File: config.mk
export PLATFORM = ihp-sg13g2
export DESIGN_NAME = l2_input_arbiter_param
export DESIGN_NICKNAME = d
export VERILOG_FILES = /design/src/rtl/l2_input_arbiter_param.sv
export SDC_FILE = /design/constraint.sdc
export NUM_CORES = 1
export LEC_CHECK = 0
export ABC_AREA = 1
export BUFFER_PORTS_ARGS = -buffer_cell sg13g2_buf_2
export CAP_MARGIN = 30
export CORE_ASPECT_RATIO = 0.7
export CORE_MARGIN = 25
export CORE_UTILIZATION = 30
export DETAILED_ROUTE_END_ITERATION = 8
export GPL_TIMING_DRIVEN = 0
export PLACE_DENSITY = 0.58
export SKIP_CTS_REPAIR_TIMING = 1
export SLEW_MARGIN = 20
export SYNTH_ARGS = -nofsm -noshare
export SYNTH_HDL_FRONTEND = slang
export SYNTH_SLANG_ARGS = --single-unit
File: constraint.sdc
create_clock -name clk -period 3 [get_ports clk]
set_input_delay 0.9 -clock clk [delete_from_list [all_inputs] [get_ports clk]]
set_output_delay 0.9 -clock clk [all_outputs]
set_load 0.01 [all_outputs]
File: src/rtl/l2_input_arbiter_param.sv
// l2_input_arbiter_param
//   Parametrised L2 input arbiter. Each decode slot it picks one of NUM_CH
//   requesting channels (fence, rsp, fwd, cpu_req, internal replays, ...).
//   The winner is registered together with its address split into
//   tag/set/word-offset/byte-offset for the L2 pipeline.
//   Selection supports fixed priority (index 0 highest) or round-robin.
//   Per-channel aging counters promote a channel that keeps losing.
//   A held internal request on a channel takes precedence over that
//   channel's external valid.
//
// Ports
//   clk, rst           clock, synchronous active-high reset
//   decode_en          pipeline accepts a decode this cycle
//   mode_rr            0 = fixed priority, 1 = round-robin
//   ch_valid           external request per channel
//   ch_internal        held internal (replay) request per channel
//   ch_eligible        external gating per channel
//   ch_addr            packed byte addresses, channel i at [i*ADDR_W +: ADDR_W]
//   ch_ready           comb: external request of the winner accepted
//   ch_take_internal   comb: internal request of the winner consumed
//   grant_next         comb: one-hot winner (or zero)
//   grant, grant_id, grant_valid, starved     registered grant state
//   line_addr, tag, set, w_off, b_off         registered winner address fields

module l2_input_arbiter_param #(
  parameter int NUM_CH       = 4,
  parameter int ADDR_W       = 32,
  parameter int B_OFF_BITS   = 2,
  parameter int W_OFF_BITS   = 2,
  parameter int SET_BITS     = 8,
  parameter int STARVE_LIMIT = 7,
  parameter int CNT_W        = $clog2(STARVE_LIMIT + 1)
) (
  input  logic                                                 clk,
  input  logic                                                 rst,
  input  logic                                                 decode_en,
  input  logic                                                 mode_rr,
  input  logic [NUM_CH-1:0]                                    ch_valid,
  input  logic [NUM_CH-1:0]                                    ch_internal,
  input  logic [NUM_CH-1:0]                                    ch_eligible,
  input  logic [NUM_CH*ADDR_W-1:0]                             ch_addr,
  output logic [NUM_CH-1:0]                                    ch_ready,
  output logic [NUM_CH-1:0]                                    ch_take_internal,
  output logic [NUM_CH-1:0]                                    grant_next,
  output logic [NUM_CH-1:0]                                    grant,
  output logic [$clog2(NUM_CH)-1:0]                            grant_id,
  output logic                                                 grant_valid,
  output logic [NUM_CH-1:0]                                    starved,
  output logic [ADDR_W-B_OFF_BITS-W_OFF_BITS-1:0]              line_addr,
  output logic [ADDR_W-B_OFF_BITS-W_OFF_BITS-SET_BITS-1:0]     tag,
  output logic [SET_BITS-1:0]                                  set,
  output logic [W_OFF_BITS-1:0]                                w_off,
  output logic [B_OFF_BITS-1:0]                                b_off
);

  localparam int IDX_W  = $clog2(NUM_CH);
  localparam int LINE_W = ADDR_W - B_OFF_BITS - W_OFF_BITS;
  localparam int TAG_W  = LINE_W - SET_BITS;
  localparam int LOW_W  = B_OFF_BITS + W_OFF_BITS;
  localparam logic [CNT_W-1:0] LIMIT = CNT_W'(STARVE_LIMIT);

  logic [NUM_CH-1:0]             req;
  logic [NUM_CH-1:0]             starve_hit;
  logic [NUM_CH-1:0]             rot;
  logic [NUM_CH-1:0][CNT_W-1:0]  cnt_q;
  logic [NUM_CH-1:0][CNT_W-1:0]  cnt_nxt;
  logic [IDX_W-1:0]              rr_ptr;
  logic [IDX_W-1:0]              rr_nxt;
  logic [IDX_W-1:0]              win_idx;
  logic [IDX_W:0]                rr_sum;
  logic                          win_found;
  logic [ADDR_W-1:0]             win_addr;

  // decode_en folds into the request so every combinational output is
  // naturally zero when the pipeline is not accepting.
  always_comb begin
    req = (ch_valid | ch_internal) & ch_eligible & {NUM_CH{decode_en}};
  end

  always_comb begin
    starve_hit = '0;
    for (int i = 0; i < NUM_CH; i++) begin
      starve_hit[i] = req[i] && (cnt_q[i] == LIMIT);
    end
  end

  // Winner selection. Loops run from the top index down so the last hit
  // assigned is the lowest index (or the nearest to rr_ptr in RR mode).
  always_comb begin
    win_found = 1'b0;
    win_idx   = '0;
    rr_sum    = '0;
    // Rotate the request vector so bit k corresponds to channel rr_ptr+k.
    rot       = NUM_CH'({req, req} >> rr_ptr);

    for (int i = NUM_CH - 1; i >= 0; i--) begin
      if (starve_hit[i]) begin
        win_found = 1'b1;
        win_idx   = IDX_W'(i);
      end
    end

    if (!win_found) begin
      if (!mode_rr) begin
        for (int i = NUM_CH - 1; i >= 0; i--) begin
          if (req[i]) begin
            win_found = 1'b1;
            win_idx   = IDX_W'(i);
          end
        end
      end else begin
        for (int k = NUM_CH - 1; k >= 0; k--) begin
          if (rot[k]) begin
            win_found = 1'b1;
            rr_sum    = {1'b0, rr_ptr} + (IDX_W+1)'(k);
            if (rr_sum >= (IDX_W+1)'(NUM_CH)) begin
              rr_sum = rr_sum - (IDX_W+1)'(NUM_CH);
            end
            win_idx = rr_sum[IDX_W-1:0];
          end
        end
      end
    end
  end

  // Decode the winner into one-hot grant, handshake pulses and its address.
  // An internal replay on the winning channel is consumed in preference to
  // the external request, which then retries on a later slot.
  always_comb begin
    grant_next       = '0;
    ch_ready         = '0;
    ch_take_internal = '0;
    win_addr         = '0;
    for (int i = 0; i < NUM_CH; i++) begin
      if (win_found && (win_idx == IDX_W'(i))) begin
        grant_next[i] = 1'b1;
        win_addr      = ch_addr[i*ADDR_W +: ADDR_W];
        if (ch_internal[i]) begin
          ch_take_internal[i] = 1'b1;
        end else begin
          ch_ready[i] = 1'b1;
        end
      end
    end
  end

  // Aging: clear when granted or not requesting, otherwise count up and
  // saturate at the limit. Holds while decode is disabled.
  always_comb begin
    cnt_nxt = cnt_q;
    if (decode_en) begin
      for (int i = 0; i < NUM_CH; i++) begin
        if (grant_next[i] || !req[i]) begin
          cnt_nxt[i] = '0;
        end else if (cnt_q[i] != LIMIT) begin
          cnt_nxt[i] = cnt_q[i] + CNT_W'(1);
        end
      end
    end
  end

  always_comb begin
    if (win_idx == IDX_W'(NUM_CH - 1)) begin
      rr_nxt = '0;
    end else begin
      rr_nxt = win_idx + IDX_W'(1);
    end
  end

  always_ff @(posedge clk) begin
    if (rst) begin
      grant       <= '0;
      grant_id    <= '0;
      grant_valid <= 1'b0;
      starved     <= '0;
      line_addr   <= '0;
      tag         <= '0;
      set         <= '0;
      w_off       <= '0;
      b_off       <= '0;
      rr_ptr      <= '0;
      cnt_q       <= '0;
    end else if (decode_en) begin
      grant       <= grant_next;
      grant_id    <= win_idx;
      grant_valid <= win_found;
      cnt_q       <= cnt_nxt;
      for (int i = 0; i < NUM_CH; i++) begin
        starved[i] <= (cnt_nxt[i] == LIMIT);
      end
      // The pointer only advances on an RR grant; fixed mode leaves it be so
      // a later switch back to RR resumes where it left off.
      if (mode_rr && win_found) begin
        rr_ptr <= rr_nxt;
      end
      // win_addr is zero when there is no winner, clearing the fields.
      line_addr <= win_addr[ADDR_W-1:LOW_W];
      tag       <= win_addr[ADDR_W-1:ADDR_W-TAG_W];
      set       <= win_addr[LOW_W +: SET_BITS];
      w_off     <= win_addr[B_OFF_BITS +: W_OFF_BITS];
      b_off     <= win_addr[B_OFF_BITS-1:0];
    end
  end

endmodule

Word-level counts from Yosys, hierarchy flattened
Cells that the tools add are included.
{ "op_classes": {"reduce_logical": 19, "bitwise_logic": 3, "addsub": 12, "n_eq_ne": 15, "mux": 66, "shift": 1, "magnitude_cmp": 4} }
{ "op_table": {"columns": ["cell", "count"], "rows": [
  ["$mux W32", 4],
  ["$mux W2", 19],
  ["$mux W1", 34],
  ["$eq A3 B3 Y1 const B", 8],
  ["$mux W3", 8],
  ["$add A3 B1 Y3 const B", 4],
  ["$mux W12", 1],
  ["$ne A3 B3 Y1 const B", 4],
  ["$ge A3 B3 Y1 const B", 3],
  ["$logic_and A1 B1 Y1", 9],
  ["$and A4 B4 Y4", 2],
  ["$shr A8 B2 Y4", 1],
  ["$sub A2 B1 Y2 const B", 4],
  ["$add A2 B2 Y3 const B", 2],
  ["$eq A2 B2 Y1 const B", 2],
  ["$logic_not A1 Y1", 4],
  ["$logic_or A1 B1 Y1", 4],
  ["$or A4 B4 Y4", 1],
  ["$add A2 B1 Y3 const B", 1],
  ["$ge A2 B3 Y1 const B", 1],
  ["$add A2 B1 Y2 const B", 1],
  ["$eq A2 B1 Y1 const B", 1],
  ["$logic_not A2 Y1", 1],
  ["$reduce_and A2 Y1", 1]
]} }
{ "totals": {"regBits": 85, "word_cells": 134, "inputBits": 144, "output_inout_bits": 83} }

Logic depth before layout (Yosys ltp)
Gate-level depths: netlist (run 1).
{ "logic_depth": {"depth_word": 21, "ltp_mapped": 17, "ltp_nobuf": 15} }

Worst setup path before layout (run 1)
OpenSTA, ideal clock, no wires.
{ "synth_path": {"path_type": "input to output", "from": "input decode_en", "to": "output ch_take_internal[3]", "required_time_ns": 2.100, "n_path_buf": 2, "t_arrival_ns": 1.846, "setup_slack_ns": 0.254, "cell_stages": 14, "path_cell_list": "buf_8 nand2_2 nor2_2 nand2_1 nand2_1 nand2_1 nand2_1 nand2_1 nand2_1 nand2_2 nor2_2 buf_8 inv_1 nor2b_1"} }
{ "synth_between": {"elab_chain_len": 15, "elab_cells_between_ends": 37, "classes_between": "1 x eq/ne; 1 x shift; 29 x mux; 1 x bitwise; 5 x reduce/logical"} }
{ "synth_lines": {"columns": ["item", "line", "text"], "rows": [
  ["start, declared", "36", "input logic decode_en,"],
  ["$and A4 B4 Y4 (*)", "77", "req = (ch_valid | ch_internal) & ch_eligible & {NUM_CH{decode_en}};"],
  ["$logic_and A1 B1 Y1", "83", "starve_hit[i] = req[i] && (cnt_q[i] == LIMIT);"],
  ["$mux W2 (4 in series)", "97", "if (starve_hit[i]) begin"],
  ["$mux W2 (on tied branches) (4 in series)", "106, 113", null],
  ["$mux W2", "104", "if (!mode_rr) begin"],
  ["$mux W2", "103", "if (!win_found) begin"],
  ["$eq A2 B2 Y1", "135", "if (win_found && (win_idx == IDX_W'(i))) begin"],
  ["$logic_and A1 B1 Y1 (*)", "135", null],
  ["$mux W1 (*)", "135", null],
  ["end, declared", "43", "output logic [NUM_CH-1:0] ch_take_internal,"]
]} }
Mark *: on every way between the ends. The rest lies on a longest branch, timed or not.

Worst setup path in the final report (run 1)
{ "layout_path": {"from": "input decode_en", "to": "output grant_next[0]"} }
{ "layout_between": {"elab_chain_len": 15, "elab_cells_between_ends": 37, "classes_between": "1 x shift; 29 x mux; 1 x bitwise; 6 x reduce/logical"} }
{ "layout_lines": {"columns": ["item", "line", "text"], "rows": [
  ["$and A4 B4 Y4 (*)", "77", null],
  ["$logic_and A1 B1 Y1", "83", null],
  ["$mux W2 (4 in series)", "97", null],
  ["$mux W2 (on tied branches) (4 in series)", "106, 113", null],
  ["$mux W2", "104", null],
  ["$mux W2", "103", null],
  ["$logic_not A2 Y1", "135", null],
  ["$logic_and A1 B1 Y1 (*)", "135", null],
  ["$mux W1 (*)", "135", null],
  ["end, declared", "44", "output logic [NUM_CH-1:0] grant_next,"]
]} }
Marks and branches as above.

==> results.py, run 1 <==
metrics = {
    "outcome": {
        "outcome": "complete, but fails checks",
        "violations": "fanout limit, setup timing",
    },
    "synthesis": {
        "ys_ff_latch": 57,
        "yosys_warnings": 1,
        "synth_area_per_cell_um2": 13.7,
        "synth_area_um2": 6690,
        "yosysTopAreaCell": "dfrbpq_1",
        "synth.top_cells.by_area": "dfrbpq_1 42%, a21oi_1 11%, nand2_1 7.9%",
        "synth.top_cell.area_share": 0.417,
        "netlist_instances": 489,
        "ys_seq_area_frac": 0.417,
        "synth_cell_type_count": 26,
    },
    "sta": {
        "slew_headroom": 0.893,
        "whs_ns": 0.301,
        "drv_slew": 0,
        "period_share": 1.00,
        "rsz0062_at_grt": "yes",
        "final-setup-viol-count": 1,
        "fmax_mhz": 333,
        "fin_ws_ns": -0.00420,
        "hold_viol": 0,
        "fin_skew_ns": 0.00290,
        "period_minus_slack_ns": 3.00,
        "tightest_slew_ns": 0.268,
        "drv_fanout": 1,
    },
    "worst_setup_path": {
        "startpoint_type": "input port",
        "cp_max_fo": 8,
        "worst-setup-path-type": "input port to output pin",
        "arrival_ns": 2.10,
        "path_buf_inv": 7,
        "path_cells": "buf_16 > buf_16 > nand2_2 > nor2_2 > buf_8 > nand2b_1 > nor2_2 > nor2_2 > nand2_2 > nor2_2 > nor2_2 > buf_1 > nand2_2 > nor2_2 > buf_8 > buf_16 > buf_16",
        "crit_family": "simple AND/OR/NAND/NOR gates",
        "cpMostUsedCell": "nor2_2",
        "required_ns": 2.10,
        "cpMaxStageDelayCell": "nor2_2",
        "end_kind": "output pin",
        "max_stage_delay_ns": 0.13,
    },
    "floorplan": {
        "die_h_um": 175,
        "ios": 227,
        "fp.dieArea_um2": 40000,
        "initial_core_util": 0.311,
        "die_w_um": 228,
        "core_um2": 21500,
        "nWellTaps": 0,
        "core.rowCount": 32,
    },
    "grt": {
        "antenna_found_initial": 0,
        "grt_pass1_vias": 4598,
        "grt_start_max_net_pins": 17,
        "overflow": 0,
        "grt_pass1_wl_mm": 35.5,
        "grt_usage": 0.0823,
    },
    "final_layout": {
        "fin_cells": 863,
        "syn_to_final_growth_pct": 63.1,
        "fill_cells": 1296,
        "diodes": 0,
        "final_common_cell": "buf_2",
        "drive_gt1_frac": 0.377,
        "mostFrequentLayoutCells": "224 x buf_2, 101 x buf_1, 81 x a21oi_1",
        "nNetsFinal": 1002,
    },
    "route": {
        "num_vias": 4469,
        "dr.first_iter.drc_count": 225,
        "drc": 0,
        "wirelength_mm": 25.8,
        "wl_per_cell_um": 29.9,
        "first_pass_iters": 4,
        "vias_per_cell": 5.18,
        "ant_nets": 0,
    },
    "clock_tree": {
        "tritoncts": "built",
        "clock_sinks": 57,
        "cts_buffer_depth": 2,
        "cts_buffers": 17,
        "htreeDepth": 4,
        "path_clk_slew_ns": 0.03,
        "cts_root_buf": "buf_8",
        "worstSkewPairLatency_ns": 0.29,
    },
    "flow_run": {
        "cap_violations": 0,
    },
    "pwr": {
        "vdd_ir_drop_max_mv": 5.43,
        "power_density_nw_per_um2": 252,
        "power.leakage_nw": 740,
        "p_total_mw": 2.75,
    },
    "hold_path": {
        "hold_class": "flop to flop",
    },
    "place": {
        "routabilityCongestion": 0.632,
        "placed_cells": 799,
        "portBuffers": 225,
        "place_hpwl_mm": 22.1,
    },
}
## cells by family after synthesis
| family | count (synthesis) | share of synthesized area |
|---|---|---|
| other | 1 | 0.00108 |
| DFF | 57 | 0.417 |
| buffers and inverters | 84 | 0.110 |
| and+or+nand+nor | 206 | 0.260 |
| AOI/OAI and AO/OA | 141 | 0.212 |
## registers in the layout, summed over array words and instances, names as in the netlist
register / count
b_off: 2
cnt_q: 12
grant: 4
grant_id: 2
grant_valid: 1
line_addr: 28
rr_ptr: 2
starved: 4
w_off: 2
## cell usage after synthesis
master,count
a21oi_1,82
nand2_1,73
dfrbpq_1,57
nor2_1,43
buf_1,42
nor2b_1,35
o21ai_1,27
inv_1,25
a221oi_1,21
nand2_2,16
a22oi_1,10
nor2_2,10
nand3_1,9
buf_4,7
buf_8,7
nand4_1,5
and2_1,4
nor3_1,4
and3_1,2
buf_2,2
nand2b_1,2
nor3_2,2
a21oi_2,1
inv_2,1
nand3b_1,1
tiehi,1
## worst paths after layout
path | startpoint | end | slack [ns] | depth (start not counted)
worst min register to register | starved[1]$_SDFFE_PP0P_ | starved[1]$_SDFFE_PP0P_ | 0.30 | 2
worst max-delay path | decode_en | grant_next[0] | -0.004 | 17
worst max register to register | cnt_q[3]$_SDFFE_PP0P_ | line_addr[5]$_SDFFE_PP0P_ | 0.96 | 18
worst min-delay path | starved[1]$_SDFFE_PP0P_ | starved[1]$_SDFFE_PP0P_ | 0.30 | 2
## cell type report
class	count	area (um^2)	share of cell area
clock buffers	17	749	0.0687
repair buffers	294	2830	0.259
clock inverters	7	38.1	0.00349
inverters	26	152	0.0140
plain buffers	58	689	0.0632
flip-flops and latches	57	2790	0.256
tie cells	57	414	0.0379
multi-input cells	347	3250	0.298
## where the power goes
| part | total [mW] | internal [mW] | switching, mW |
|---|---|---|---|
| sequential | 1.12 | 1.10 | 0.0278 |
| combinational | 0.519 | 0.266 | 0.252 |
| clock | 1.11 | 0.803 | 0.303 |
## worst reg2reg max path, stage by stage, from the launching register on
cell and delay, ns:
dfrbpq_1 0.21, nand2_1 0.08, nor2_1 0.11, nand2_2 0.10
nand2_2 0.07, nor2_2 0.05, nand2_2 0.04, nor2_2 0.04
nor2_2 0.13, inv_2 0.08, nor2_2 0.07, buf_8 0.09
buf_16 0.06, buf_1 0.18, buf_8 0.13, buf_1 0.21
a22oi_1 0.12, and3_1 0.10, nor2_1 0.04
## metal layers
layer / vias to the layer above / GRT usage / routed length (um)
Metal4: 2 / 0.000327 / 604
Metal5: - / 0 / 20
Metal2: 2011 / 0.166 / 11400
Metal3: 96 / 0.162 / 13800
Metal1: 2360 / - / -
## per-stage QoR
stage                     area [um^2]  setup slack [ns]  TNS [ns]  utilization
after detailed placement         9350            -0.769    -10.14        0.435
after floorplan                  7100             0.254         0            -
after global routing            10900            -0.104    -0.467        0.508
after global placement           9140            -0.113    -0.691        0.425
after CTS                       10100            -0.774     -6.21        0.472
final                           10900          -0.00420  -0.00420        0.508
Note: power is estimated with default switching activity, not from simulation.
==> run 2: changes to the inputs <==
BUFFER_PORTS_ARGS = -buffer_cell sg13g2_buf_4   (was -buffer_cell sg13g2_buf_2)
==> results.py, run 2 (synthesized netlist as in run 1, its figures left out) <==
metrics = {
    "clock_tree": {
        "tritoncts": "built",
        "cts_buffer_depth": 2,
        "path_clk_slew_ns": 0.03,
        "worstSkewPairLatency_ns": 0.30,
        "clock_sinks": 57,
        "htreeDepth": 4,
        "cts_root_buf": "buf_8",
        "cts_buffers": 17,
    },
    "final_layout": {
        "mostFrequentLayoutCells": "223 x buf_4, 111 x buf_1, 81 x a21oi_1",
        "fin_cells": 874,
        "diodes": 0,
        "top_regs": "line_addr (28), cnt_q (12)",
        "syn_to_final_growth_pct": 83.3,
        "largest_reg_flops": 28,
        "final_common_cell": "buf_4",
        "fill_cells": 1209,
        "largest-register": "line_addr",
        "nNetsFinal": 1013,
        "drive_gt1_frac": 0.375,
    },
    "pwr": {
        "switchingPower_mw": 0.606,
        "power.leakage_nw": 693,
        "p_total_mw": 2.86,
        "power_density_nw_per_um2": 233,
        "cellInternalPower_mw": 2.25,
        "clkPwrFrac": 0.391,
        "combPwrFrac": 0.215,
        "pwr-share-seq": 0.394,
        "vdd_ir_drop_max_mv": 5.81,
        "swShare": 0.212,
    },
    "hold_path": {
        "hold_depth": 2,
        "whs_endpoint": "grant[3]$_SDFFE_PP0P_",
        "hold_class": "flop to flop",
        "hp-start": "grant[3]$_SDFFE_PP0P_",
    },
    "grt": {
        "grt_pass1_wl_mm": 37.6,
        "top_usage_layer": "Metal2",
        "grt_util_metal2": 0.181,
        "gr-usage-metal4": 0.00109,
        "grt_start_max_net_pins": 17,
        "overflow": 0,
        "grt_pass1_vias": 4616,
        "metal3_usage": 0.172,
        "antenna_found_initial": 0,
        "grt_usage": 0.0886,
    },
    "worst_setup_path": {
        "cp_max_fo": 8,
        "reg2reg_slack_ns": 1.03,
        "worst-setup-path-type": "input port to output pin",
        "timing.rr.start": "rr_ptr[1]$_SDFFE_PP0P_",
        "reg2reg_to": "line_addr[10]$_SDFFE_PP0P_",
        "r2r_cells": 17,
        "arrival_ns": 2.10,
        "end_kind": "output pin",
        "required_ns": 2.10,
        "startpoint_type": "input port",
    },
    "route": {
        "ant_nets": 0,
        "wl_per_cell_um": 31.5,
        "wirelength_mm": 27.5,
        "num_vias": 4600,
        "dr.first_iter.drc_count": 235,
        "first_pass_iters": 4,
        "drc": 0,
        "vias_per_cell": 5.26,
    },
    "floorplan": {
        "ios": 227,
        "die_h_um": 175,
        "initial_core_util": 0.311,
        "die_w_um": 228,
        "core.rowCount": 32,
        "nWellTaps": 0,
        "fp.dieArea_um2": 40000,
        "core_um2": 21500,
    },
    "sta": {
        "period_minus_slack_ns": 3.00,
        "drv_fanout": 1,
        "fmax_mhz": 334,
        "final-setup-viol-count": 0,
        "drv_slew": 0,
        "fin_skew_ns": 0.00514,
        "tightest_slew_ns": 0.266,
        "slew_headroom": 0.894,
        "period_share": 0.999,
        "hold_viol": 0,
        "setup-tns-final_ns": 0,
        "rsz0062_at_grt": "yes",
    },
    "flow_run": {
        "cap_violations": 0,
    },
    "place": {
        "routabilityCongestion": 0.627,
        "place_hpwl_mm": 23.4,
        "portBuffers": 225,
        "placed_cells": 799,
    },
    "outcome": {
        "outcome": "complete, but fails checks",
        "violations": "fanout limit",
    },
}
## run 2: changes by cell type in the layout (fill, tap and decap cells not counted), moves of 2 or more
cell | previous run | this run
buf_4 | 4 | 223
buf_1 | 101 | 111
buf_8 | 17 | 19
nor2b_2 | 1 | 5
buf_2 | 224 | 3
nor2b_1 | 34 | 30
## run 2: final cells by class
| class | instances | area (um^2) | share of cell area |
|---|---|---|---|
| clock buffers | 17 | 749 | 0.0611 |
| tie cells | 57 | 414 | 0.0337 |
| repair buffers | 305 | 4170 | 0.340 |
| inverters | 26 | 151 | 0.0123 |
| flip-flops and latches | 57 | 2790 | 0.228 |
| multi-input cells | 347 | 3260 | 0.266 |
| clock inverters | 7 | 38.1 | 0.00311 |
| plain buffers | 58 | 689 | 0.0562 |
## run 2: per-stage QoR
stage | util | cell area, um^2 | setup WS (ns) | hold slack [ns]
final | 0.571 | 12300 | 0.00210 | 0.313
after global routing | 0.571 | 12300 | -0.122 | 0.318
after CTS | 0.529 | 11400 | -0.794 | 0.309
after detailed placement | 0.492 | 10600 | -0.790 | 0.299
after global placement | 0.482 | 10400 | -0.116 | 0.297
after floorplan | - | 7100 | 0.254 | 0.297
## run 2: critical path, cell delays in order
cell and delay [ns]:
buf_16 0.05, buf_16 0.07, nand2_2 0.04, nor2_2 0.08
buf_8 0.10, o21ai_1 0.05, inv_1 0.05, nand2_2 0.05
nand2_2 0.05, nor2_2 0.04, nor2_2 0.13, buf_1 0.11
nand2_2 0.05, nor2_2 0.10, buf_8 0.10, buf_16 0.07
buf_16 0.06
## run 2: per-layer routing
metal / vias up / routed length (um)
Metal1: 2382 / -
Metal2: 2126 / 12200
Metal3: 90 / 14600
Metal4: 2 / 709
Metal5: - / 7
## run 2: power by group through the flow
stage                     sequential [mW]  combinational (mW)  clock, mW
final                                1.13               0.615       1.12
after global routing                 1.13               0.661       1.17
after CTS                            1.13               0.521       1.14
after detailed placement             1.13               0.519          0
after global placement               1.13               0.496          0
after floorplan                      1.13               0.205          0
## run 2: worst max path at each step
stage / endpoint / depth (start not counted) / startpoint
floorplan: ch_take_internal[3] / 14 / decode_en
global placement: grant_next[0] / 13 / decode_en
detailed placement: grant_next[0] / 14 / decode_en
CTS: grant_next[0] / 14 / decode_en
global route: grant_next[0] / 17 / decode_en
finish: grant_next[0] / 17 / decode_en
==> run 3: changes to the inputs <==
ABC_AREA = default   (was 1)
BUFFER_PORTS_ARGS = -buffer_cell sg13g2_buf_2   (was -buffer_cell sg13g2_buf_4)
PLACE_DENSITY = 0.56   (was 0.58)
clock period = 3.2 ns   (was 3 ns; I/O delays follow)
==> results.py, run 3 <==
metrics = {
    "hold_path": {
        "hold_class": "flop to flop",
        "hold_depth": 2,
        "hp-start": "starved[1]$_SDFFE_PP0P_",
    },
    "place": {
        "place_area_um2": 10400,
        "place_hpwl_mm": 25.0,
        "placed_cells": 885,
        "portBuffers": 224,
        "routabilityCongestion": 0.593,
    },
    "route": {
        "vias_per_cell": 5.67,
        "first_pass_iters": 5,
        "num_vias": 5383,
        "wirelength_mm": 29.9,
        "ant_nets": 0,
        "dr.first_iter.drc_count": 412,
        "drc": 0,
        "wl_per_cell_um": 31.5,
    },
    "worst_setup_path": {
        "startpoint_type": "input port",
        "end_kind": "output pin",
        "cp_max_fo": 8,
        "required_ns": 2.24,
        "worst-setup-path-type": "input port to output pin",
        "critPathLaunch": "ch_eligible[3]",
        "timing.rr.start": "rr_ptr[0]$_SDFFE_PP0P_",
        "arrival_ns": 2.27,
        "crit_path_end": "grant_next[2]",
        "reg2reg_to": "line_addr[22]$_SDFFE_PP0P_",
        "r2r_cells": 12,
        "reg2reg_slack_ns": 1.26,
    },
    "final_layout": {
        "syn_to_final_growth_pct": 57.8,
        "largest_reg_flops": 28,
        "design_area_um2": 12000,
        "diodes": 0,
        "nNetsFinal": 1088,
        "fill_cells": 1504,
        "fin_cells": 949,
        "drive_gt1_frac": 0.326,
        "largest-register": "line_addr",
        "top_regs": "line_addr (28), cnt_q (12)",
        "final_common_cell": "buf_2",
        "mostFrequentLayoutCells": "234 x buf_2, 130 x buf_1, 106 x o21ai_1",
    },
    "clock_tree": {
        "path_clk_slew_ns": 0.03,
        "cts_root_buf": "buf_8",
        "cts_buffers": 17,
        "worstSkewPairLatency_ns": 0.30,
        "cts_buffer_depth": 2,
        "htreeDepth": 4,
        "tritoncts": "built",
        "clock_sinks": 57,
    },
    "pwr": {
        "power_density_nw_per_um2": 218,
        "power.leakage_nw": 851,
        "vdd_ir_drop_max_mv": 13.3,
        "p_total_mw": 2.62,
    },
    "sta": {
        "drv_slew": 0,
        "final-setup-viol-count": 4,
        "fmax_mhz": 310,
        "whs_ns": 0.298,
        "period_share": 1.01,
        "hold_viol": 0,
        "slew_headroom": 0.904,
        "rsz0062_at_grt": "yes",
        "period_minus_slack_ns": 3.23,
        "fin_ws_ns": -0.0304,
        "tightest_slew_ns": 0.240,
        "drv_fanout": 1,
        "fin_skew_ns": 0.00743,
    },
    "synthesis": {
        "synth.top_cells.by_area": "dfrbpq_1 37%, o21ai_1 13%, a21oi_1 7.1%",
        "synth_compound_gate_area_share": 0.305,
        "synth-simple-area-share": 0.212,
        "synth_commonest_cells": "106 x o21ai_1, 60 x a21oi_1, 60 x nand2_1, 57 x dfrbpq_1, 56 x buf_1",
        "synth.top_cell.area_share": 0.366,
        "synth-xor-area-share": 0.00190,
        "yosysTopAreaCell": "dfrbpq_1",
        "netlist_instances": 558,
        "synth.mux.area_fraction": 0,
        "synthMostInstantiatedCell": "o21ai_1",
        "ys.flop_type": "dfrbpq_1",
        "synth_comb_area_leader": "compound AO/OA/AOI/OAI gates",
        "synth_area_um2": 7620,
        "yosys_warnings": 1,
        "synth_cell_type_count": 34,
        "ys_ff_latch": 57,
        "ys_seq_area_frac": 0.366,
        "synth_area_per_cell_um2": 13.7,
    },
    "floorplan": {
        "die_w_um": 241,
        "nWellTaps": 0,
        "fp.dieArea_um2": 44100,
        "ios": 227,
        "die_h_um": 183,
        "core_um2": 24400,
        "core.rowCount": 34,
        "initial_core_util": 0.313,
    },
    "grt": {
        "overflow": 0,
        "grt_start_max_net_pins": 17,
        "antenna_found_initial": 0,
        "grt_usage": 0.0860,
        "grt_pass1_wl_mm": 41.8,
        "grt_pass1_vias": 5522,
    },
    "outcome": {
        "violations": "fanout limit, setup timing",
        "outcome": "complete, but fails checks",
    },
    "flow_run": {
        "cap_violations": 0,
    },
}
[run 3: changes by cell type in the layout (fill, tap and decap cells not counted), sizes merged, moves of 19 or more]
| cell | before | now |
|---|---|---|
| nor2b | 35 | 3 |
| buf | 380 | 413 |
| nand2 | 89 | 62 |
| a21o | 0 | 19 |
| a21oi | 83 | 60 |
| o21ai | 27 | 106 |
| nor2 | 53 | 24 |
| nand3 | 9 | 31 |
[run 3: area by class of cell]
| class | instances | area [um^2] | share of cell area |
|---|---|---|---|
| tie | 57 | 414 | 0.0344 |
| inverter | 10 | 88.9 | 0.00739 |
| sequential | 57 | 2790 | 0.232 |
| clock inverter | 7 | 38.1 | 0.00317 |
| clock buffer | 17 | 749 | 0.0623 |
| buffer | 85 | 880 | 0.0732 |
| timing repair buffer | 311 | 3070 | 0.255 |
| multi-input combinational | 405 | 4000 | 0.332 |
[run 3: routing by layer]
metal,vias up,share of wire,track usage,wire length [um]
Metal5,-,0,0,0
Metal4,0,0.024,0,715
Metal3,119,0.48,0.154,14500
Metal2,2514,0.49,0.193,14700
Metal1,2750,-,-,-
[run 3: kinds of logic after synthesis]
kind of cell           count (synthesis)
buffers and inverters                 95
AO/OA/AOI/OAI                        226
XOR/XNOR                               1
AND/OR/NAND/NOR                      178
flip-flops                            57
other                                  1
[run 3: power by group]
part           internal (mW)  switching, mW
Combinational          0.261          0.267
Clock                  0.753          0.296
Sequential              1.02         0.0233
Total                   2.04          0.586
[run 3: worst min-delay path by stage]
stage	end	slack, ns
after CTS	starved[1]$_SDFFE_PP0P_	0.31
after global placement	starved[2]$_SDFFE_PP0P_	0.29
after detailed placement	starved[1]$_SDFFE_PP0P_	0.30
final	starved[1]$_SDFFE_PP0P_	0.30
after global routing	starved[3]$_SDFFE_PP0P_	0.33
after floorplan	cnt_q[7]$_SDFFE_PP0P_	0.30
[run 3: worst max-delay path, stage by stage]
cell	delay [ns]
buf_2	0.06
and2_2	0.11
nand2_2	0.07
a221oi_1	0.19
buf_1	0.12
nor4_2	0.04
buf_8	0.10
or4_1	0.22
buf_8	0.10
inv_16	0.03
buf_16	0.07
buf_16	0.07
buf_16	0.07
buf_8	0.06
[run 3: through the flow]
step                setup slack [ns]  setup TNS (ns)   util
CTS                           -0.380           -2.63  0.459
floorplan                      0.271               0      -
detailed placement            -0.386           -2.60  0.427
finish                       -0.0304         -0.0479  0.494
global route                 -0.0809          -0.503  0.494
global placement              -0.122          -0.357  0.413
